**src/rtl/rgb_pwm_sequencer.sv**
```systemverilog
// rgb_pwm_sequencer
// Per-channel PWM sequencer for the RGBnPWM inputs of the LED driver macro.
// Each channel runs one of OFF / ON / PWM / BLINK / BREATHE. New settings are
// written into a shadow register and copied to the active set only when the
// PWM counter wraps, so a period that is already running is never disturbed.
//
// Breathe ramp direction:
//   state    | meaning
//   DIR_UP   | ramp climbs one step per period towards duty
//   DIR_DOWN | ramp falls one step per period towards zero

module rgb_pwm_sequencer #(
  parameter int CHANNELS      = 3,
  parameter int PWM_BITS      = 8,
  parameter int PRESCALE_LOG2 = 8,
  parameter int BLINK_LOG2    = 5,
  localparam int CH_W         = (CHANNELS > 1) ? $clog2(CHANNELS) : 1
) (
  input  logic                clki,
  input  logic                rst,
  input  logic                cfg_we,
  input  logic [CH_W-1:0]     cfg_ch,
  input  logic [2:0]          cfg_mode,
  input  logic [PWM_BITS-1:0] cfg_duty,
  output logic [CHANNELS-1:0] pwm_out,
  output logic                period_start
);

  localparam int PS_W = (PRESCALE_LOG2 > 0) ? PRESCALE_LOG2 : 1;
  localparam int BL_W = (BLINK_LOG2 > 0) ? BLINK_LOG2 : 1;

  // With a zero log2 the counter collapses to one bit that stays at 0, so
  // the terminal-count compare fires every cycle / every boundary.
  localparam logic [PS_W-1:0]     PS_MAX  = PS_W'((64'd1 << PRESCALE_LOG2) - 64'd1);
  localparam logic [BL_W-1:0]     BL_MAX  = BL_W'((64'd1 << BLINK_LOG2) - 64'd1);
  localparam logic [PWM_BITS-1:0] CNT_MAX = '1;

  // Mode codes; 5..7 are treated as OFF.
  localparam logic [2:0] MODE_OFF     = 3'd0;
  localparam logic [2:0] MODE_ON      = 3'd1;
  localparam logic [2:0] MODE_PWM     = 3'd2;
  localparam logic [2:0] MODE_BLINK   = 3'd3;
  localparam logic [2:0] MODE_BREATHE = 3'd4;

  typedef enum logic {
    DIR_UP   = 1'b0,
    DIR_DOWN = 1'b1
  } dir_e;

  // Timebase
  logic [PS_W-1:0]     ps;
  logic                tick;
  logic [PWM_BITS-1:0] cnt;
  logic                boundary;

  // Per-channel configuration and sequencing state
  logic [2:0]          shd_mode [CHANNELS];
  logic [PWM_BITS-1:0] shd_duty [CHANNELS];
  logic [2:0]          act_mode [CHANNELS];
  logic [PWM_BITS-1:0] act_duty [CHANNELS];
  logic [PWM_BITS-1:0] ramp     [CHANNELS];
  dir_e                dir      [CHANNELS];
  logic [BL_W-1:0]     bcnt     [CHANNELS];
  logic [CHANNELS-1:0] phase;

  // Next-state helpers
  logic [CHANNELS-1:0] wr_sel;
  logic [CHANNELS-1:0] mode_chg;
  logic [CHANNELS-1:0] bl_wrap;
  logic [2:0]          nxt_mode [CHANNELS];
  logic [PWM_BITS-1:0] nxt_duty [CHANNELS];
  logic [PWM_BITS-1:0] ramp_nxt [CHANNELS];
  dir_e                dir_nxt  [CHANNELS];
  logic [PWM_BITS-1:0] lvl      [CHANNELS];

  assign tick     = (ps == PS_MAX);
  assign boundary = tick && (cnt == CNT_MAX);

  // Prescaler: free-running divider that produces one tick per terminal count.
  always_ff @(posedge clki or posedge rst) begin
    if (rst) begin
      ps <= '0;
    end else begin
      ps <= tick ? '0 : ps + 1'b1;
    end
  end

  // PWM period counter plus the period_start pulse one cycle after the wrap.
  always_ff @(posedge clki or posedge rst) begin
    if (rst) begin
      cnt          <= '0;
      period_start <= 1'b0;
    end else begin
      if (tick) begin
        cnt <= cnt + 1'b1;
      end
      period_start <= boundary;
    end
  end

  // Write decode and the value each channel would adopt at the next boundary.
  // A write landing on the boundary cycle bypasses the shadow directly.
  always_comb begin
    for (int n = 0; n < CHANNELS; n++) begin
      wr_sel[n]   = cfg_we && (32'(cfg_ch) == 32'(n));
      nxt_mode[n] = wr_sel[n] ? cfg_mode : shd_mode[n];
      nxt_duty[n] = wr_sel[n] ? cfg_duty : shd_duty[n];
      mode_chg[n] = (nxt_mode[n] != act_mode[n]);
      bl_wrap[n]  = (bcnt[n] == BL_MAX);
    end
  end

  // Breathe triangle step, evaluated against the duty that becomes active.
  // The turn-around step moves immediately so each peak/valley lasts one period.
  always_comb begin
    for (int n = 0; n < CHANNELS; n++) begin
      ramp_nxt[n] = ramp[n];
      dir_nxt[n]  = dir[n];
      if (nxt_duty[n] == '0) begin
        ramp_nxt[n] = '0;
        dir_nxt[n]  = DIR_UP;
      end else if (ramp[n] > nxt_duty[n]) begin
        ramp_nxt[n] = ramp[n] - 1'b1;
        dir_nxt[n]  = DIR_DOWN;
      end else if (dir[n] == DIR_UP) begin
        if (ramp[n] == nxt_duty[n]) begin
          ramp_nxt[n] = ramp[n] - 1'b1;
          dir_nxt[n]  = DIR_DOWN;
        end else begin
          ramp_nxt[n] = ramp[n] + 1'b1;
        end
      end else begin
        if (ramp[n] == '0) begin
          ramp_nxt[n] = ramp[n] + 1'b1;
          dir_nxt[n]  = DIR_UP;
        end else begin
          ramp_nxt[n] = ramp[n] - 1'b1;
        end
      end
    end
  end

  // Shadow capture, boundary transfer to active, and ramp/blink sequencing.
  always_ff @(posedge clki or posedge rst) begin
    if (rst) begin
      for (int n = 0; n < CHANNELS; n++) begin
        shd_mode[n] <= MODE_OFF;
        shd_duty[n] <= '0;
        act_mode[n] <= MODE_OFF;
        act_duty[n] <= '0;
        ramp[n]     <= '0;
        dir[n]      <= DIR_UP;
        bcnt[n]     <= '0;
      end
      phase <= '0;
    end else begin
      for (int n = 0; n < CHANNELS; n++) begin
        if (wr_sel[n]) begin
          shd_mode[n] <= cfg_mode;
          shd_duty[n] <= cfg_duty;
        end
        if (boundary) begin
          act_mode[n] <= nxt_mode[n];
          act_duty[n] <= nxt_duty[n];
          if (mode_chg[n]) begin
            ramp[n]  <= '0;
            dir[n]   <= DIR_UP;
            bcnt[n]  <= '0;
            phase[n] <= 1'b0;
          end else begin
            if (act_mode[n] == MODE_BLINK) begin
              bcnt[n] <= bl_wrap[n] ? '0 : bcnt[n] + 1'b1;
              if (bl_wrap[n]) begin
                phase[n] <= ~phase[n];
              end
            end
            if (act_mode[n] == MODE_BREATHE) begin
              ramp[n] <= ramp_nxt[n];
              dir[n]  <= dir_nxt[n];
            end
          end
        end
      end
    end
  end

  // Compare level selected by the active mode.
  always_comb begin
    for (int n = 0; n < CHANNELS; n++) begin
      case (act_mode[n])
        MODE_PWM:     lvl[n] = act_duty[n];
        MODE_BLINK:   lvl[n] = phase[n] ? act_duty[n] : '0;
        MODE_BREATHE: lvl[n] = ramp[n];
        default:      lvl[n] = '0;
      endcase
    end
  end

  // Registered PWM outputs; ON bypasses the compare to stay solidly high.
  always_ff @(posedge clki or posedge rst) begin
    if (rst) begin
      pwm_out <= '0;
    end else begin
      for (int n = 0; n < CHANNELS; n++) begin
        pwm_out[n] <= (act_mode[n] == MODE_ON) || (cnt < lvl[n]);
      end
    end
  end

endmodule

```
**config.mk**
```make
export PLATFORM = asap7
export DESIGN_NAME = rgb_pwm_sequencer
export DESIGN_NICKNAME = d
export VERILOG_FILES = /design/src/rtl/rgb_pwm_sequencer.sv
export SDC_FILE = /design/constraint.sdc
export NUM_CORES = 1
export LEC_CHECK = 0
export BUFFER_PORTS_ARGS = -buffer_cell BUFx2_ASAP7_75t_R
export CAP_MARGIN = 40
export CORE_MARGIN = 2
export CORE_UTILIZATION = 40
export CORNER = TC
export DETAILED_ROUTE_END_ITERATION = 10
export PLACE_DENSITY_LB_ADDON = 0.2
export SLEW_MARGIN = 20
export SYNTH_ARGS = -nofsm -noshare
export SYNTH_HDL_FRONTEND = slang
export SYNTH_SLANG_ARGS = --single-unit
```
**constraint.sdc**
```tcl
# times in ps, capacitances in fF
create_clock -name clki -period 460 [get_ports clki]
set_input_delay 92 -clock clki [delete_from_list [all_inputs] [get_ports clki]]
set_output_delay 92 -clock clki [all_outputs]
set_load 0.5 [all_outputs]
```
**asap7_excerpts/config.mk**
```make
# From asap7/config.mk (excerpt)
# A value set with ?= is a default, which the design's own settings replace.
export DONT_USE_CELLS          = *x1p*_ASAP7* *xp*_ASAP7*
export DONT_USE_CELLS          += SDF* ICG*
export IO_PLACER_H             ?= M4
export IO_PLACER_V             ?= M5
export PLACE_DENSITY ?= 0.60
export MIN_ROUTING_LAYER       ?= M2
export MIN_CLK_ROUTING_LAYER   ?= M4
export MAX_ROUTING_LAYER       ?= M7
```
**asap7_excerpts/tech.lef**
```lef
# From asap7/lef/asap7_tech_1x_201209.lef (excerpt)
LAYER M1
  TYPE ROUTING ;
  DIRECTION VERTICAL ;
  PITCH 0.036 ;
  WIDTH 0.018 ;
END M1
LAYER M2
  TYPE ROUTING ;
  DIRECTION HORIZONTAL ;
  WIDTH 0.018 ;
  PITCH 0.045 0.036 ;
END M2
LAYER M3
  TYPE ROUTING ;
  DIRECTION VERTICAL ;
  PITCH 0.036 ;
  WIDTH 0.018 ;
END M3
LAYER M4
  TYPE ROUTING ;
  DIRECTION HORIZONTAL ;
  PITCH 0.048 ;
  WIDTH 0.024 ;
END M4
LAYER M5
  TYPE ROUTING ;
  DIRECTION VERTICAL ;
  PITCH 0.048 ;
  WIDTH 0.024 ;
END M5
LAYER M6
  TYPE ROUTING ;
  DIRECTION HORIZONTAL ;
  PITCH 0.064 ;
  WIDTH 0.032 ;
END M6
LAYER M7
  TYPE ROUTING ;
  DIRECTION VERTICAL ;
  PITCH 0.064 ;
  WIDTH 0.032 ;
  TYPE ROUTING ;
  DIRECTION VERTICAL ;
END M7
# From asap7/lef/asap7sc7p5t_28_R_1x_220121a.lef (excerpt)
SITE asap7sc7p5t
  CLASS CORE ;
  SIZE 0.054 BY 0.270 ;
END asap7sc7p5t
```
**asap7_excerpts/setRC.tcl**
```tcl
# From asap7/setRC.tcl (excerpt)
# kohm/um and fF/um, for estimates until the routed wires are extracted.
set_layer_rc -layer M2 -resistance 4.62311E-02 -capacitance 1.84542E-01
set_layer_rc -layer M3 -resistance 3.63251E-02 -capacitance 1.53955E-01
set_layer_rc -layer M4 -resistance 2.03083E-02 -capacitance 1.89434E-01
set_layer_rc -layer M5 -resistance 1.93005E-02 -capacitance 1.71593E-01
set_layer_rc -layer M6 -resistance 1.18619E-02 -capacitance 1.76146E-01
set_layer_rc -layer M7 -resistance 1.25311E-02 -capacitance 1.47030E-01
set_wire_rc -signal -resistance 3.23151E-02 -capacitance 1.73323E-01
set_wire_rc -clock -resistance 5.13971E-02 -capacitance 1.44549E-01
```
**asap7_excerpts/cells.lib**
```liberty
/* Excerpt of the cell library that the flow read, with its values unchanged. It holds, for a
   selection of cell families, the type with the most instances after synthesis of the first run. It
   also covers part of the worst setup path after synthesis of the first run. Some of that path's
   arcs have their delay table, with only the index points near the path's slews and loads. Where
   several tables fit an arc's edges, the slowest sets its delay; tables that set no delay on this
   path are left out. Units and nominal conditions, the same in each file, are given once. Other
   cells, attributes and tables are omitted. */
/* asap7/lib/NLDM/asap7sc7p5t_AO_RVT_TT_nldm_211120.lib.gz */
library (asap7sc7p5t_AO_RVT_TT_nldm_211120) {
  delay_model : table_lookup;
  capacitive_load_unit (1,ff);
  leakage_power_unit : "1pW";
  time_unit : "1ps";
  voltage_unit : "1V";
  input_threshold_pct_fall : 50;
  input_threshold_pct_rise : 50;
  nom_temperature : 25;
  nom_voltage : 0.7;
  output_threshold_pct_fall : 50;
  output_threshold_pct_rise : 50;
  slew_lower_threshold_pct_fall : 10;
  slew_lower_threshold_pct_rise : 10;
  slew_upper_threshold_pct_fall : 90;
  slew_upper_threshold_pct_rise : 90;
  operating_conditions (PVT_0P7V_25C) {
    process : 1;
    temperature : 25;
    voltage : 0.7;
  }
  lu_table_template (delay_template_7x7_x1) {
    variable_1 : input_net_transition;
    variable_2 : total_output_net_capacitance;
  }
  cell (AO21x1_ASAP7_75t_R) {
    area : 0.08748;
    pin (Y) {
      direction : output;
      function : "(A1 * A2) + (B)";
      timing () {
        related_pin : "B";
        timing_sense : positive_unate;
        timing_type : combinational;
        when : "(!A1 * A2)";
        cell_rise (delay_template_7x7_x1) {
          index_1 ("10, 20, 40");
          index_2 ("1.44, 2.88, 5.76");
          values ( \
            "18.6053, 24.4576, 35.9069", \
            "21.5831, 27.4473, 38.9215", \
            "25.7789, 31.7062, 43.225" \
          );
        }
      }
    }
    pin (A1) {
      direction : input;
      capacitance : 0.556025;
    }
    pin (A2) {
      direction : input;
      capacitance : 0.57002;
    }
    pin (B) {
      direction : input;
      capacitance : 0.570737;
    }
  }
  cell (AO32x1_ASAP7_75t_R) {
    area : 0.11664;
    pin (Y) {
      direction : output;
      function : "(A1 * A2 * A3) + (B1 * B2)";
      timing () {
        related_pin : "B1";
        timing_sense : positive_unate;
        timing_type : combinational;
        when : "(A1 * A2 * !A3 * B2)";
        cell_rise (delay_template_7x7_x1) {
          index_1 ("5, 10");
          index_2 ("0.72, 1.44");
          values ( \
            "22.8149, 26.7738", \
            "24.3975, 28.3548" \
          );
        }
      }
    }
    pin (A1) {
      direction : input;
      capacitance : 0.502399;
    }
    pin (A2) {
      direction : input;
      capacitance : 0.416872;
    }
    pin (A3) {
      direction : input;
      capacitance : 0.465327;
    }
    pin (B1) {
      direction : input;
      capacitance : 0.443051;
    }
    pin (B2) {
      direction : input;
      capacitance : 0.401133;
    }
  }
}
/* asap7/lib/NLDM/asap7sc7p5t_INVBUF_RVT_TT_nldm_220122.lib.gz */
library (asap7sc7p5t_INVBUF_RVT_TT_nldm_211120) {
  lu_table_template (delay_template_7x7_x1) {
    variable_1 : input_net_transition;
    variable_2 : total_output_net_capacitance;
  }
  cell (BUFx2_ASAP7_75t_R) {
    area : 0.0729;
    leakage_power () {
      value : 136.426;
    }
    pin (Y) {
      direction : output;
      function : "A";
    }
    pin (A) {
      direction : input;
      capacitance : 0.534279;
    }
  }
  cell (BUFx3_ASAP7_75t_R) {
    area : 0.08748;
    pin (Y) {
      direction : output;
      function : "A";
      timing () {
        related_pin : "A";
        timing_sense : positive_unate;
        timing_type : combinational;
        cell_fall (delay_template_7x7_x1) {
          index_1 ("5, 10");
          index_2 ("2.88, 5.76");
          values ( \
            "18.8667, 22.6254", \
            "20.5664, 24.3236" \
          );
        }
      }
    }
    pin (A) {
      direction : input;
      capacitance : 0.62959;
    }
  }
  cell (INVx1_ASAP7_75t_R) {
    area : 0.04374;
    leakage_power () {
      value : 51.1588;
    }
    pin (Y) {
      direction : output;
      function : "!A";
      timing () {
        related_pin : "A";
        timing_sense : negative_unate;
        timing_type : combinational;
        cell_rise (delay_template_7x7_x1) {
          index_1 ("5, 10, 20");
          index_2 ("5.76, 11.52, 23.04");
          values ( \
            "26.9756, 49.6911, 95.0852", \
            "28.738, 51.4415, 96.774", \
            "32.4575, 55.0418, 100.506" \
          );
        }
      }
    }
    pin (A) {
      direction : input;
      capacitance : 0.619928;
    }
  }
}
/* asap7/lib/NLDM/asap7sc7p5t_OA_RVT_TT_nldm_211120.lib.gz */
library (asap7sc7p5t_OA_RVT_TT_nldm_211120) {
  lu_table_template (delay_template_7x7_x1) {
    variable_1 : input_net_transition;
    variable_2 : total_output_net_capacitance;
  }
  cell (OA31x2_ASAP7_75t_R) {
    area : 0.2187;
    pin (Y) {
      direction : output;
      function : "(A1 * B1) + (A2 * B1) + (A3 * B1)";
      timing () {
        related_pin : "A1";
        timing_sense : positive_unate;
        timing_type : combinational;
        cell_rise (delay_template_7x7_x1) {
          index_1 ("20, 40, 80");
          index_2 ("1.44, 2.88, 5.76");
          values ( \
            "32.2112, 36.2225, 42.9794", \
            "38.744, 42.7384, 49.4317", \
            "48.8589, 52.9174, 59.7729" \
          );
        }
      }
    }
    pin (A1) {
      direction : input;
      capacitance : 0.881756;
    }
    pin (A2) {
      direction : input;
      capacitance : 0.886317;
    }
    pin (A3) {
      direction : input;
      capacitance : 1.06364;
    }
    pin (B1) {
      direction : input;
      capacitance : 0.5018;
    }
  }
}
/* asap7/lib/NLDM/asap7sc7p5t_SEQ_RVT_TT_nldm_220123.lib */
library (asap7sc7p5t_SEQ_RVT_TT_nldm_220123) {
  cell (DFFASRHQNx1_ASAP7_75t_R) {
    area : 0.37908;
    leakage_power () {
      value : 288.555;
    }
    pin (QN) {
      direction : output;
      function : "IQN";
    }
    pin (CLK) {
      direction : input;
      capacitance : 0.462899;
    }
    pin (D) {
      direction : input;
      capacitance : 0.561679;
    }
    pin (RESETN) {
      direction : input;
      capacitance : 0.73979;
    }
    pin (SETN) {
      direction : input;
      capacitance : 1.07945;
    }
    ff (IQN,IQNN) {
      clear : "!SETN";
      clocked_on : "CLK";
      next_state : "!D";
      preset : "!RESETN";
    }
  }
}
/* asap7/lib/NLDM/asap7sc7p5t_SIMPLE_RVT_TT_nldm_211120.lib.gz */
library (asap7sc7p5t_SIMPLE_RVT_TT_nldm_211120) {
  lu_table_template (delay_template_7x7_x1) {
    variable_1 : input_net_transition;
    variable_2 : total_output_net_capacitance;
  }
  cell (NOR3x1_ASAP7_75t_R) {
    area : 0.16038;
    pin (Y) {
      direction : output;
      function : "(!A * !B * !C)";
      timing () {
        related_pin : "B";
        timing_sense : negative_unate;
        timing_type : combinational;
        cell_fall (delay_template_7x7_x1) {
          index_1 ("10, 20");
          index_2 ("0.72, 1.44");
          values ( \
            "12.1447, 14.6416", \
            "15.4353, 18.0565" \
          );
        }
      }
    }
    pin (A) {
      direction : input;
      capacitance : 1.31584;
    }
    pin (B) {
      direction : input;
      capacitance : 1.27821;
    }
    pin (C) {
      direction : input;
      capacitance : 1.2352;
    }
  }
  cell (OR5x1_ASAP7_75t_R) {
    area : 0.11664;
    pin (Y) {
      direction : output;
      function : "(A) + (B) + (C) + (D) + (E)";
      timing () {
        related_pin : "E";
        timing_sense : positive_unate;
        timing_type : combinational;
        cell_fall (delay_template_7x7_x1) {
          index_1 ("5, 10, 20");
          index_2 ("0.72, 1.44");
          values ( \
            "45.4282, 49.9858", \
            "46.5301, 51.051", \
            "48.4148, 52.9409" \
          );
        }
      }
    }
    pin (A) {
      direction : input;
      capacitance : 0.516661;
    }
    pin (B) {
      direction : input;
      capacitance : 0.469667;
    }
    pin (C) {
      direction : input;
      capacitance : 0.468006;
    }
    pin (D) {
      direction : input;
      capacitance : 0.468636;
    }
    pin (E) {
      direction : input;
      capacitance : 0.505944;
    }
  }
}
```
# [Yosys cells after proc, flatten, opt, wreduce, memory -nomap -nowiden]
# Index checks and enable logic that the tools add are counted.
[word_totals] wordCells=178 regBits=131
[classes] reduce_logical=32 magnitude_cmp=6 bitwise_logic=3 eq_ne=25 mux=73 addsub=11
[ops] cell="$mux W8" n=28
[ops] cell="$pmux W8 S3" n=3
[ops] cell="$logic_not A8 Y1" n=6
[ops] cell="$mux W5" n=9
[ops] cell="$add A8 B1 Y8 const B" n=5
[ops] cell="$mux W1" n=30
[ops] cell="$eq A8 B8 Y1" n=3
[ops] cell="$gt A8 B8 Y1" n=3
[ops] cell="$lt A8 B8 Y1" n=3
[ops] cell="$sub A8 B1 Y8 const B" n=3
[ops] cell="$eq A3 B2 Y1 const B" n=6
[ops] cell="$reduce_bool A2 Y1" n=9
[ops] cell="$eq A8 B8 Y1 const B" n=2
[ops] cell="$add A5 B1 Y5 const B" n=3
[ops] cell="$eq A5 B5 Y1 const B" n=3
[ops] cell="$reduce_and A2 Y1" n=6
[ops] cell="$eq A3 B1 Y1 const B" n=3
[ops] cell="$eq A3 B3 Y1 const B" n=3
[ops] cell="$mux W3" n=3
[ops] cell="$ne A3 B3 Y1" n=3
[ops] cell="$reduce_and A3 Y1" n=3
[ops] cell="$logic_and A1 B1 Y1" n=4
[ops] cell="$logic_or A1 B1 Y1" n=3
[ops] cell="$not A1 Y1" n=3
[ops] cell="3 further kinds" n=3

# [Longest topological paths before layout]
# Gate-level depths: netlist of the first run.
[logic_depth] ltp_word=10 ltp_mapped=15 mapped_depth_nobuf=10

# [Worst setup path after synthesis of the first run]
# OpenSTA, ideal clock, no wires.
[synth_path] path_kind="input -> register" from="input cfg_we" to="register ramp[17] in the netlist's numbering" n_path_buf=4 path_stages=13 setup_ps=21.7 required_time_ps=438.3 arrival_ps=489.9 slack_ps=-51.6 cell_sequence="BUFx3 INVx1 BUFx2 OA31x2 NOR3x1 OR4x1 OR5x1 BUFx2 AOI21x1 AO21x1 BUFx2 AO31x2 AO32x1"
[synth_between] elab_chain_cells=9
[synth_lines] item="start, declared" line="21" source="input logic cfg_we,"
[synth_lines] item="$logic_and A1 B1 Y1 (*)" line="105" source="wr_sel[n] = cfg_we && (32'(cfg_ch) == 32'(n));"
[synth_lines] item="branches (longest 8 deep; another with $gt A8 B8 Y1)"
[synth_lines] item="end signal, assigned by index" line="178" source="ramp[n] <= ramp_nxt[n];"
[synth_lines] item="end, declared" line="61" source="logic [PWM_BITS-1:0] ramp [CHANNELS];"
# Every way passes the cells marked *. The select of a mux whose other input is x is not followed.
# A chain may end at the register's enable or synchronous reset.

# [Worst setup path in the final report of the first run]
[layout_path] from="register ps[0]" to="register ramp[1] in the netlist's numbering"
[layout_between] elab_chain_cells=3
[layout_lines] item="start, declared" line="51" source="logic [PS_W-1:0] ps;"
[layout_lines] item="start signal, assigned" line="84" source="ps <= tick ? '0 : ps + 1'b1;"
[layout_lines] item="$eq A8 B8 Y1" line="76" source="assign tick = (ps == PS_MAX);"
[layout_lines] item="$logic_and A1 B1 Y1" line="77" source="assign boundary = tick && (cnt == CNT_MAX);"
[layout_lines] item="$reduce_and A2 Y1 (no line)"
# Every way passes these cells.

# [Use of the excerpt's cells after synthesis of the first run]
[synth_cells_by_type] lib_cell="DFFASRHQNx1" n=131 total_area_um2=49.659
[synth_cells_by_type] lib_cell="BUFx2" n=95 total_area_um2=6.926
[synth_cells_by_type] lib_cell="INVx1" n=90 total_area_um2=3.937
[synth_cells_by_type] lib_cell="AO21x1" n=61 total_area_um2=5.336
[synth_cells_by_type] lib_cell="NOR3x1" n=15 total_area_um2=2.406
[synth_cells_by_type] lib_cell="OA31x2" n=13 total_area_um2=2.843
[synth_cells_by_type] lib_cell="OR5x1" n=11 total_area_um2=1.283
[synth_cells_by_type] lib_cell="AO32x1" n=9 total_area_um2=1.050
[synth_cells_by_type] lib_cell="BUFx3" n=2 total_area_um2=0.175
[synth_cells_by_type] lib_cell="other types (30)" n=546 total_area_um2=59.486
[synth_cells_by_type] lib_cell="all cells" n=973 total_area_um2=133.101

# [Worst setup path after synthesis of the first run, arc by arc]
# OpenSTA, ideal clock, no wires.
[synth_launch] path_kind="input -> register" input_arrival_ps=92.0
[synth_path_arcs] lib_cell="BUFx3" pins="A -> Y" edges="fall -> fall" input_slew_ps=0.0 fanout=8 load_fF=4.89 arc_delay_ps=19.8 out_arrival_ps=111.8
[synth_path_arcs] lib_cell="INVx1" pins="A -> Y" edges="fall -> rise" input_slew_ps=15.6 fanout=10 load_fF=6.97 arc_delay_ps=35.6 out_arrival_ps=147.4
[synth_path_arcs] lib_cell="BUFx2" pins="A -> Y" edges="rise -> rise" input_slew_ps=63.2 fanout=10 load_fF=8.11 arc_delay_ps=46.2 out_arrival_ps=193.6
[synth_path_arcs] lib_cell="OA31x2" pins="A1 -> Y" edges="rise -> rise" input_slew_ps=40.0 fanout=3 load_fF=2.27 arc_delay_ps=41.0 out_arrival_ps=234.6
[synth_path_arcs] lib_cell="NOR3x1" pins="B -> Y" edges="rise -> fall" input_slew_ps=17.3 fanout=1 load_fF=0.55 arc_delay_ps=14.0 out_arrival_ps=248.5
[synth_path_arcs] lib_cell="OR4x1" pins="B -> Y" edges="fall -> fall" input_slew_ps=17.9 fanout=1 load_fF=0.51 arc_delay_ps=35.9 out_arrival_ps=284.4
[synth_path_arcs] lib_cell="OR5x1" pins="E -> Y" edges="fall -> fall" input_slew_ps=12.5 fanout=1 load_fF=0.53 arc_delay_ps=45.8 out_arrival_ps=330.2
[synth_path_arcs] lib_cell="BUFx2" pins="A -> Y" edges="fall -> fall" input_slew_ps=14.8 fanout=8 load_fF=5.88 arc_delay_ps=30.4 out_arrival_ps=360.6
[synth_path_arcs] lib_cell="AOI21x1" pins="A2 -> Y" edges="fall -> rise" input_slew_ps=24.1 fanout=3 load_fF=2.63 arc_delay_ps=22.8 out_arrival_ps=383.5
[synth_path_arcs] lib_cell="AO21x1" pins="B -> Y" edges="rise -> rise" input_slew_ps=34.3 fanout=3 load_fF=1.44 arc_delay_ps=24.6 out_arrival_ps=408.0
[synth_path_arcs] lib_cell="BUFx2" pins="A -> Y" edges="rise -> rise" input_slew_ps=17.6 fanout=10 load_fF=7.62 arc_delay_ps=34.5 out_arrival_ps=442.5
[synth_path_arcs] lib_cell="AO31x2" pins="A3 -> Y" edges="rise -> rise" input_slew_ps=36.9 fanout=1 load_fF=0.44 arc_delay_ps=23.9 out_arrival_ps=466.4
[synth_path_arcs] lib_cell="AO32x1" pins="B1 -> Y" edges="rise -> rise" input_slew_ps=9.8 fanout=1 load_fF=0.56 arc_delay_ps=23.5 out_arrival_ps=489.9
[synth_path_end] arrival_ps=489.9 required_time_ps=438.3 slack_ps=-51.6

==> results of run 1 <==
==> layout make-up <==
cell class / count / share of cell area
Inverter: 90 / 0.0260
Tie cell: 131 / 0.0362
Tap cell: 132 / 0.0243
Timing Repair Buffer: 172 / 0.103
Sequential cell: 131 / 0.314
Clock buffer: 18 / 0.0226
Multi-Input combinational cell: 653 / 0.457
Clock inverter: 14 / 0.0181
==> cell families after synthesis <==
kind of cell    Yosys count  share of synthesized area
xor+xnor                 28                     0.0337
buf+inv                 188                     0.0838
flops                   131                      0.373
other cells               1                   0.000329
compound gates          302                      0.276
simple gates            312                      0.222
fa+ha+maj                11                     0.0108
==> worst max-delay path, cell delays in order (launching register included) <==
cell	delay (ps)
DFFASRHQNx1	61
OR5x1	54
OR4x1	44
OR5x1	44
OR3x1	34
OR3x2	44
BUFx6f	24
AO21x2	40
AO21x1	29
AO221x1	29
OA211x2	35
==> worst max path at each step <==
stage,from,to,cells past startpoint
floorplan,ps[0],ramp[1],10
global placement,cfg_we,ramp[4],12
detailed placement,cfg_we,ramp[9],11
CTS,ps[0],bcnt[3],10
global route,ps[0],bcnt[3],10
finish,ps[0],ramp[1],10
==> metal layers <==
metal,wire [µm],share of wire
M5,36,0.012
M2,1270,0.43
M3,1460,0.49
M6,0,0
M4,228,0.076
M7,0,0
==> power by group <==
group	internal [mW]	switching, mW
Sequential	0.230	0.00638
Clock	0.183	0.175
Combinational	0.104	0.111
Total	0.517	0.293
==> cells in the final DEF (no fill, tap or decap), drive strengths merged, types with 11 or more instances in the layout <==
master	n
AOI21	12
OAI21	27
OR2	44
DFFASRHQN	131
OA211	27
AND4	29
OR3	58
OAI22	24
NOR3	15
OR4	25
AND2	37
OA31	13
MAJ	11
XNOR2	13
XOR2	15
NAND2	44
INV	98
AND3	32
OR5	11
NOR2	16
AO21	62
TIEHI	131
OA21	79
BUF	190
AO221	13
==> flip-flops by register name, indices dropped and copies added, names as in the netlist <==
| register | count |
|---|---|
| shd_duty | 24 |
| ps | 8 |
| dir | 3 |
| phase | 3 |
| act_mode | 9 |
| ramp | 24 |
| bcnt | 15 |
| act_duty | 24 |
| cnt | 8 |
| shd_mode | 9 |
| pwm_out | 3 |
| period_start | 1 |
==> timing repair <==
item                       4_1_cts  5_1_grt
resized for setup                0        2
setup endpoints to repair        0        6
hold buffers                     0        0
setup buffers                    0        3
==> through the flow <==
stage / utilization / hold slack [ps]
2_1_floorplan: - / 55.8
3_3_place_gp: 0.466 / 69.8
3_5_place_dp: 0.466 / 71.0
4_1_cts: 0.486 / 43.2
5_1_grt: 0.490 / 0.639
6_report: 0.490 / 7.29
==> impl_results.md, run 1 <==
* Fin. max-slew vios at 0
* Setup WS pre-CTS at -24.3 ps
* RePlAce Congestion at 0.583
* Buffers on Ports at 19
* Post-layout min period at 451 ps
* Clock tree from TritonCTS: built
* H-tree levels at 4
* Achievable Freq at 2.22 GHz
* Cell area after layout at 158 µm²
* Flip-flop and latch count after synthesis at 131
* Setup tns final at 0 ps
* Largest net degree at the start of global routing at 80
* Die height at 22.2 µm
* Outcome: finished clean
* Worst reg2reg endpoint: ramp[1]
* Worst hold-check path type: in -> async
* CP Max Fanout at 12
* Post-DR vias/cell at 7.57
* Max-cap viol count at 0
* GR Overflow Total at 0
* Initial Util at 0.412
* Largest area contributor in the netlist: DFFASRHQNx1
* Drt pass-1 iters at 4
* Ranking of synthesized cells by area: DFFASRHQNx1 37%, OA21x2 6.1%, BUFx2 5.2%
* Post-DP Area at 151 µm²
* Clk sinks at 131
* DRT iter0 DRCs at 241
* # DRC at 0
* # setup viols final at 0
* Avg Inst Size Synth at 0.137 µm²
* Top cell type's share of synthesized area at 0.373
* Final hold viol count at 0
* M2 Track Usage GR at 0.180
* Clk slew on worst S/H paths at 19 ps
* CP startpoint kind: flop
* Tightest Pin Transition at 120 ps
* Vias in the first global route at 8682
* Layout area overhead at 18.9%
* PwrDens at 5120 nW/µm²
* Post-DP HPWL at 2250 µm
* First-pass GRT wire length at 4610 µm
* Worst setup margin at 9.19 ps
* R2r startpoint: ps[0]
* Synth warn at 1
* R2r worst-path depth at 10
* Max VDD drop at 2.22 mV
* Die area at 495 µm²
* Filler-free cell count of the finished design at 1341
* P_leak at 135 nW
* Routed WL at 3000 µm
* Skew-Pair Late Insertion Delay at 89 ps
* Top Ports at 20
* Post-synth top flop: DFFASRHQNx1
* FILL cells at 1699
* Register Area at 49.7 µm²
* Nets at 1212
* Placed insts at 1304
* Max-slew headroom at 0.624
* Endpoint class of the critical path: flop
* Via count at 10.1k
* Post-synthesis sequential area ratio at 0.373
* Cell variety after synth at 39
* Post-Syn Area at 133 µm²
* CP required at 539 ps
* Routed Antenna Nets at 0
* # rows at 66
* Clk_skew at 8.10 ps
* CTS Buf Count at 17
* Top-count cell post-synth: DFFASRHQNx1
* Proportion of layout cells with a drive suffix above 1 at 0.386
* FFs w/ async S/R, synth at 1.00
* Top Usage Layer GRT: M2
* Multi-input logic area at 72.3 µm²
* M3 Usage GRT at 0.138
* RSZ-0062 raised after global routing: true
* Ant. Diodes at 0
* Core Area at 323 µm²
* Wire per inst at 2.23 µm
* Top cells by count, synth: 131 x DFFASRHQNx1, 95 x BUFx2, 90 x INVx1
* CP Data Arrival Time at 530 ps
* Bufs on Longest Clock Path at 2
* Root Driver: BUFx4
* Total GRT Usage at 0.0716
* GR Layer Usage M4 at 0.0168
* Register-to-register setup slack at 9 ps
* Cells after Synth at 973
* Total power at 0.810 mW
* Critical path type: reg -> reg
* Die extent in x at 22.2 µm
* Final Cycle Share at 0.980
Note: power is estimated with default switching activity, not from simulation.
==> run 2: changes to the inputs <==
- ABC_AREA: default -> 1
==> run 2 against run 1 <==
  * Non-clock buffer count down 114
  * Global-route usage increased by 0.066 points
  * Wire length is 5.6% higher
  * Area after synthesis grew 13%
  * Critical path depth unchanged
  * Highest routed layer unchanged
  * Worst setup slack better by 46 ps
  * Synthesized cell count is 22% higher
  * First-iteration DRC count fell by 34%
  * Worst hold slack gained 12 ps
  * Combinational power decreased by 15%
  * Flip-flop and latch count unchanged
==> impl_results.md, run 2 <==
* PwrDens at 4610 nW/µm² (-9.8%)
* Compound-Gate Fraction of Synth Area at 0.240 (-0.0364)
* Clk pwr share at 0.443 (about the same)
* First-pass GRT wire length at 4960 µm (+7.5%)
* CP Data Arrival Time at 470 ps (-60 ps)
* CP top delay family: simple AND/OR/NAND/NOR gates
* Total GRT Usage at 0.0722 (+0.000661)
* Skew-Pair Late Insertion Delay at 87 ps (-3 ps)
* Adder-cell area share of the yosys netlist at 0.000875 (-0.00997)
* RSZ-0062 raised after global routing: false
* Cell Int Power at 0.482 mW (-6.8%)
* Vias in the first global route at 9367 (+7.9%)
* Ant. Diodes at 0 (unchanged)
* # setup viols final at 0 (unchanged)
* Synth warn at 1 (unchanged)
* Sw Ratio at 0.371 (+0.00996)
* Final core occ at 0.450 (-0.0398)
* Simple-gate portion of the synthesized area at 0.280 (+0.0581)
* Drt pass-1 iters at 4 (unchanged)
* Largest area contributor in the netlist: DFFASRHQNx1
* Final hold viol count at 0 (unchanged)
* Gate power share at 0.239 (-0.027)
* Wire per inst at 2.10 µm (-6.0%)
* Max VDD drop at 1.90 mV (-14%)
* RePlAce Congestion at 0.584 (about the same)
* Final Cycle Share at 0.881 (-0.0994)
* # rows at 71 (+7.6%)
* CTS Buf Count at 17 (unchanged)
* # DRC at 0 (unchanged)
* Tightest Pin Transition at 231 ps (+111 ps)
* Root Driver: BUFx4
* Die extent in x at 23.4 µm (+5.0%)
* CP Max Fanout at 17 (+5)
* Post-DP HPWL at 2450 µm (+8.9%)
* Core Area at 370 µm² (+14%)
* Top cell type's share of synthesized area at 0.331 (-0.0419)
* Achievable Freq at 2.47 GHz (+11%)
* Most frequent cells in the layout: 184 x INVx1, 178 x NOR2x1, 142 x NAND2x1, 132 x OAI21x1
* Net Sw Power at 0.285 mW (-2.7%)
* GR Overflow Total at 0 (unchanged)
* Nets at 1368 (+13%)
* Biggest regs: act_duty: 24 flops, ramp: 24 flops, shd_duty: 24 flops
* Clock tree from TritonCTS: built
* Die height at 23.4 µm (+5.0%)
* Post-synth top flop: DFFASRHQNx1
* Cell variety after synth at 39 (unchanged)
* Largest family of logic cells by synthesized area: simple AND/OR/NAND/NOR gates
* CP max stage cell: DFFASRHQNx1
* Cells after Synth at 1188 (+22%)
* Most common cell after layout, fill and taps aside: INVx1
* CP Buf/Inv Count at 1 (unchanged)
* Post-Syn Area at 150 µm² (+13%)
* Outcome: finished clean
* Register Area at 49.7 µm² (unchanged)
* Flip-flop and latch count after synthesis at 131 (unchanged)
* Proportion of layout cells with a drive suffix above 1 at 0.168 (-0.218)
* DRT iter0 DRCs at 158 (-34%)
* Endpoint class of the critical path: flop
* Cts repair resizes at 0 (unchanged)
* Top cells by count, synth: 185 x INVx1, 178 x NOR2x1, 142 x NAND2x1
* Post-synthesis sequential area ratio at 0.331 (-0.0419)
* FFs w/ async S/R, synth at 1.00 (unchanged)
* Post-DR vias/cell at 6.81 (-10%)
* Routed WL at 3160 µm (+5.6%)
* Worst setup startpoint: cnt[0]
* Top Ports at 20 (unchanged)
* P_leak at 134 nW (-1.2%)
* Layout area overhead at 10.9%
* Initial Util at 0.406 (-0.00593)
* Clk_skew at 6.01 ps (-2.09 ps)
* Top-count cell post-synth: INVx1
* Post-layout min period at 405 ps (-45.7 ps)
* Hold Buf Count CTS at 0 (unchanged)
* Max-cap viol count at 0 (unchanged)
* Bufs on Longest Clock Path at 2 (unchanged)
* Xor/xnor share of the synthesized area at 0.0664 (+0.0327)
* Fin. max-slew vios at 0 (unchanged)
* R2r startpoint: cnt[0]
* Setup tns final at 0 ps (unchanged)
* Multi-input logic area at 88.0 µm² (+22%)
* Die area at 546 µm² (+10%)
* CP startpoint kind: flop
* Ranking of synthesized cells by area: DFFASRHQNx1 33%, NOR2x1 10%, OAI21x1 10%
* Routed Antenna Nets at 0 (unchanged)
* FILL cells at 1981 (+17%)
* Setup Buffers After CTS at 0 (unchanged)
* Clk sinks at 131 (unchanged)
* Buffers on Ports at 19 (unchanged)
* CP Cell Sequence: INVx1 > AND3x1 > AND3x1 > AND3x1 > NAND2x1 > NOR2x2 > OAI21x1 > NOR2x2 > OAI21x1 > OAI21x1
* Avg Inst Size Synth at 0.126 µm² (-7.7%)
* Clk slew on worst S/H paths at 15 ps (-4 ps)
* Slowest stage delay, CP at 64 ps (+3 ps)
* Worst hold-check path type: in -> async
* Critical path type: reg -> reg
* Via count at 10.3k (+1.0%)
* Largest net degree at the start of global routing at 70 (-13%)
* Max-slew headroom at 0.277 (-0.347)
* Reg power frac at 0.319 (+0.027)
* H-tree levels at 4 (unchanged)
* CP required at 525 ps (-14 ps)
-- run 2: stage by stage --
stage | area (µm²) | setup WS, ps | power, mW | hold slack (ps) | instances
floorplan | 156 | 15.0 | 0.409 | 50.9 | 1318
global placement | 161 | 16.5 | 0.432 | 52.3 | 1475
detailed placement | 161 | 9.19 | 0.432 | 53.5 | 1475
CTS | 166 | 57.7 | 0.771 | 30.3 | 1506
global route | 166 | 41.9 | 0.796 | 21.9 | 1506
finish | 166 | 54.9 | 0.767 | 19.6 | 1506
-- run 2: layout make-up --
class | instances | share of cell area
timing repair buffer | 58 | 0.0317
inverter | 189 | 0.0509
clock buffer | 21 | 0.0242
clock inverter | 10 | 0.00544
multi-input combinational | 824 | 0.530
tie | 131 | 0.0345
tap | 142 | 0.0249
sequential | 131 | 0.299
-- run 2: cell families (layout without fill, tap and decap cells) --
kind of cell | count (synthesis) | count (layout)
XOR/XNOR | 62 | 62
AND/OR/NAND/NOR | 444 | 444
adder cells (fa/ha/maj) | 1 | 1
AO/OA/AOI/OAI | 317 | 317
buffers and inverters | 232 | 278
other | 1 | 131
flip-flops | 131 | 131
-- run 2: worst paths after layout --
path                           endpoint  slack [ps]  cells after the start
min in group clki                 ps[0]          55                      0
max in group asynchronous  shd_duty[10]         276                      3
hold reg to reg                   ps[0]          55                      0
hold / removal                  bcnt[1]          20                      2
setup / recovery               ramp[14]          55                     10
setup reg to reg               ramp[14]          55                     10
-- run 2: power groups by stage --
stage	combinational [mW]	clock [mW]	sequential, mW
final	0.183	0.340	0.244
after global routing	0.194	0.357	0.245
after CTS	0.183	0.343	0.244
after detailed placement	0.183	0	0.250
after global placement	0.182	0	0.250
after floorplan	0.160	0	0.249
-- run 2: per-layer routing --
layer | share of wire | vias to the layer above | routed length [µm] | GRT usage
M7 | 0 | - | 0 | 0
M6 | 0 | 0 | 0 | 0
M5 | 0.015 | 0 | 49 | 0.0125
M4 | 0.064 | 29 | 202 | 0.0181
M3 | 0.52 | 349 | 1630 | 0.152
M2 | 0.40 | 5903 | 1280 | 0.167
M1 | - | 3969 | - | -
==> run 3: changes to the inputs <==
- RECOVER_POWER: default -> 100
==> run 3 against run 2 <==
  * The run now ends with max-capacitance violations, max-slew violations unresolved
  * Critical path type is now in -> reg
  * Wire length is essentially flat
  * Die area stayed put
  * Sequential power hardly changed
  * Power fell by 0.26%
  * Combinational power about the same
  * Largest power group unchanged
  * Sequential share of layout area is 0.13 points higher
  * Register-to-register slack got worse by 12 ps
  * Non-clock buffer count unchanged
  * Fmax decreased by 5.9%
  * Critical path depth rose by 4
  * Global-route usage stayed put
  * Clock-buffer cell count unchanged
  * Critical endpoint is now bcnt[7]
==> impl_results.md, run 3 (synthesized netlist as in run 2, its figures left out) <==
* Net Sw Power at 0.284 mW (-0.43%)
* Setup Buffers After CTS at 0 (unchanged)
* M4 WL at 201 µm (-0.50%)
* Worst reg2reg endpoint: act_duty[10]
* CTS Buf Count at 17 (unchanged)
* Clk sinks at 131 (unchanged)
* Proportion of layout cells with a drive suffix above 1 at 0.162 (-0.00587)
* Clk pwr share at 0.444 (about the same)
* Worst setup margin at 29.5 ps (-25.4 ps)
* Buffers on Ports at 19 (unchanged)
* P_leak at 132 nW (-0.95%)
* Clk_skew at 6.02 ps (+0.0123 ps)
* Top Usage Layer GRT: M2
* Setup WS pre-CTS at 9.19 ps (unchanged)
* Critical path type: in -> reg
* Cts repair resizes at 0 (unchanged)
* M3 wire len at 1630 µm (about the same)
* GR Overflow Total at 0 (unchanged)
* Fin. max-slew vios at 70 (+70)
* Sw Ratio at 0.371 (-0.000624)
* Final core occ at 0.448 (-0.00201)
* Clock tree from TritonCTS: built
* # DRC at 0 (unchanged)
* Via count at 10.3k (+0.28%)
* Initial Util at 0.406 (unchanged)
* Largest net degree at the start of global routing at 70 (unchanged)
* Ant. Diodes at 0 (unchanged)
* Worst hold-check path type: reg -> reg
* Achievable Freq at 2.32 GHz (-5.9%)
* Core Area at 370 µm² (unchanged)
* Cell Int Power at 0.481 mW (-0.17%)
* Layout area overhead at 10.4%
* Die extent in x at 23.4 µm (unchanged)
* Setup tns final at 0 ps (unchanged)
* GR Layer Usage M4 at 0.0181 (unchanged)
* Biggest regs: act_duty: 24 flops, ramp: 24 flops, shd_duty: 24 flops
* Reg power frac at 0.320 (about the same)
* M3 Usage GRT at 0.152 (unchanged)
* Gate power share at 0.237 (-0.002)
* Endpoint class of the critical path: flop
* Worst setup startpoint: cfg_ch[0]
* Most frequent cells in the layout: 186 x INVx1, 183 x NOR2x1, 143 x NAND2x1, 132 x OAI21x1
* CP endpoint: bcnt[7]
* Failing checks: max-capacitance violations, max-slew violations
* Total power at 0.765 mW (-0.26%)
* Clk slew on worst S/H paths at 16 ps (about the same)
* Post-layout min period at 430 ps (+25.4 ps)
* Post-DP HPWL at 2450 µm (unchanged)
* Bufs on Longest Clock Path at 2 (unchanged)
* RSZ-0062 raised after global routing: false
* Hold_ws at 55.2 ps (+35.6 ps)
* # setup viols final at 0 (unchanged)
* WL M2 at 1280 µm (about the same)
* CP Data Arrival Time at 504 ps (+34 ps)
* Max VDD drop at 1.89 mV (-0.42%)
* Nets at 1368 (unchanged)
* R2r startpoint: cnt[0]
* Die height at 23.4 µm (unchanged)
* Most common cell after layout, fill and taps aside: INVx1
* Outcome: finished with violations
* Hold Buf Count CTS at 0 (unchanged)
* Final Cycle Share at 0.936 (+0.0552)
* Register-to-register setup slack at 43 ps (-12 ps)
* CP startpoint kind: primary input
* H-tree levels at 4 (unchanged)
* Routed Antenna Nets at 0 (unchanged)
* Max-cap viol count at 1 (+1)
* Die area at 546 µm² (unchanged)
* PwrDens at 4620 nW/µm² (+0.18%)
* Vias in the first global route at 9367 (unchanged)
* Tightest Pin Transition at 636 ps (+405 ps)
* M2 Track Usage GR at 0.167 (unchanged)
* RePlAce Congestion at 0.584 (unchanged)
* Post-DR vias/cell at 6.83 (+0.28%)
* Total GRT Usage at 0.0722 (unchanged)
* Skew-Pair Late Insertion Delay at 87 ps (about the same)
* R2r worst-path depth at 9 (-1)
* Wire per inst at 2.10 µm (about the same)
* Top Ports at 20 (unchanged)
* Drt pass-1 iters at 4 (unchanged)
* Root Driver: BUFx4
* Routed WL at 3160 µm (about the same)
* First-pass GRT wire length at 4960 µm (unchanged)
* DRT iter0 DRCs at 137 (-13%)
* Final hold viol count at 0 (unchanged)
* # rows at 71 (unchanged)
* Max-slew headroom at -0.989 (-1.27)
* FILL cells at 1989 (+0.40%)
* CP required at 534 ps (+9 ps)
* CP Max Fanout at 16 (-1)
run 3: changes by cell type in the layout (fill, tap and decap cells not counted):
cell / delta
BUFx3: -8
BUFx2: +11
NAND2x2: -1
INVx1: +2
NOR2x2: -5
INVx2: -1
INVx4: -1
BUFx6f: -3
NAND2x1: +1
NOR2x1: +5
run 3: worst min-delay path by stage:
stage / startpoint / endpoint / slack, ps / depth (start not counted)
final: ps[0] / ps[0] / 55 / 0
after global routing: cfg_duty[7] / shd_duty[23] / 53 / 3
after CTS: rst / bcnt[1] / 30 / 2
after detailed placement: ps[0] / ps[0] / 53 / 0
after global placement: ps[0] / ps[0] / 52 / 0
after floorplan: ps[0] / ps[0] / 51 / 0
run 3: layer usage:
layer / up-vias / part of all wire
M1: 3969 / -
M2: 5907 / 0.40
M5: 0 / 0.016
M7: - / 0
M6: 0 / 0
M3: 374 / 0.52
M4: 29 / 0.064
run 3: area by class of cell:
class,count,area (µm²),area share
Timing Repair Buffer,58,4.93,0.0298
Clock inverter,10,0.904,0.00546
Inverter,189,8.40,0.0507
Tap cell,142,4.14,0.0250
Multi-Input combinational cell,824,87.7,0.530
Sequential cell,131,49.7,0.300
Clock buffer,21,4.02,0.0243
Tie cell,131,5.73,0.0346
run 3: power groups by stage:
stage	sequential (mW)	clock [mW]	combinational, mW
floorplan	0.249	0	0.160
global placement	0.250	0	0.182
detailed placement	0.250	0	0.183
CTS	0.244	0.343	0.183
global route	0.245	0.357	0.192
finish	0.245	0.339	0.181
run 3: per-stage QoR:
step	cell area, µm²	cells
final	165	1506
after global routing	165	1506
after detailed placement	161	1475
after CTS	166	1506
after global placement	161	1475
after floorplan	156	1318
run 3: critical path, stage by stage:
cell and delay, ps:
BUFx2 28, INVx6 14, BUFx2 57, NOR2x1 57
NAND2x1 21, OA21x2 26, XOR2x2 29, NAND3x1 31
INVx2 26, NAND2x1 30, NAND2x2 14, BUFx3 27
AND2x2 22, AO21x1 21
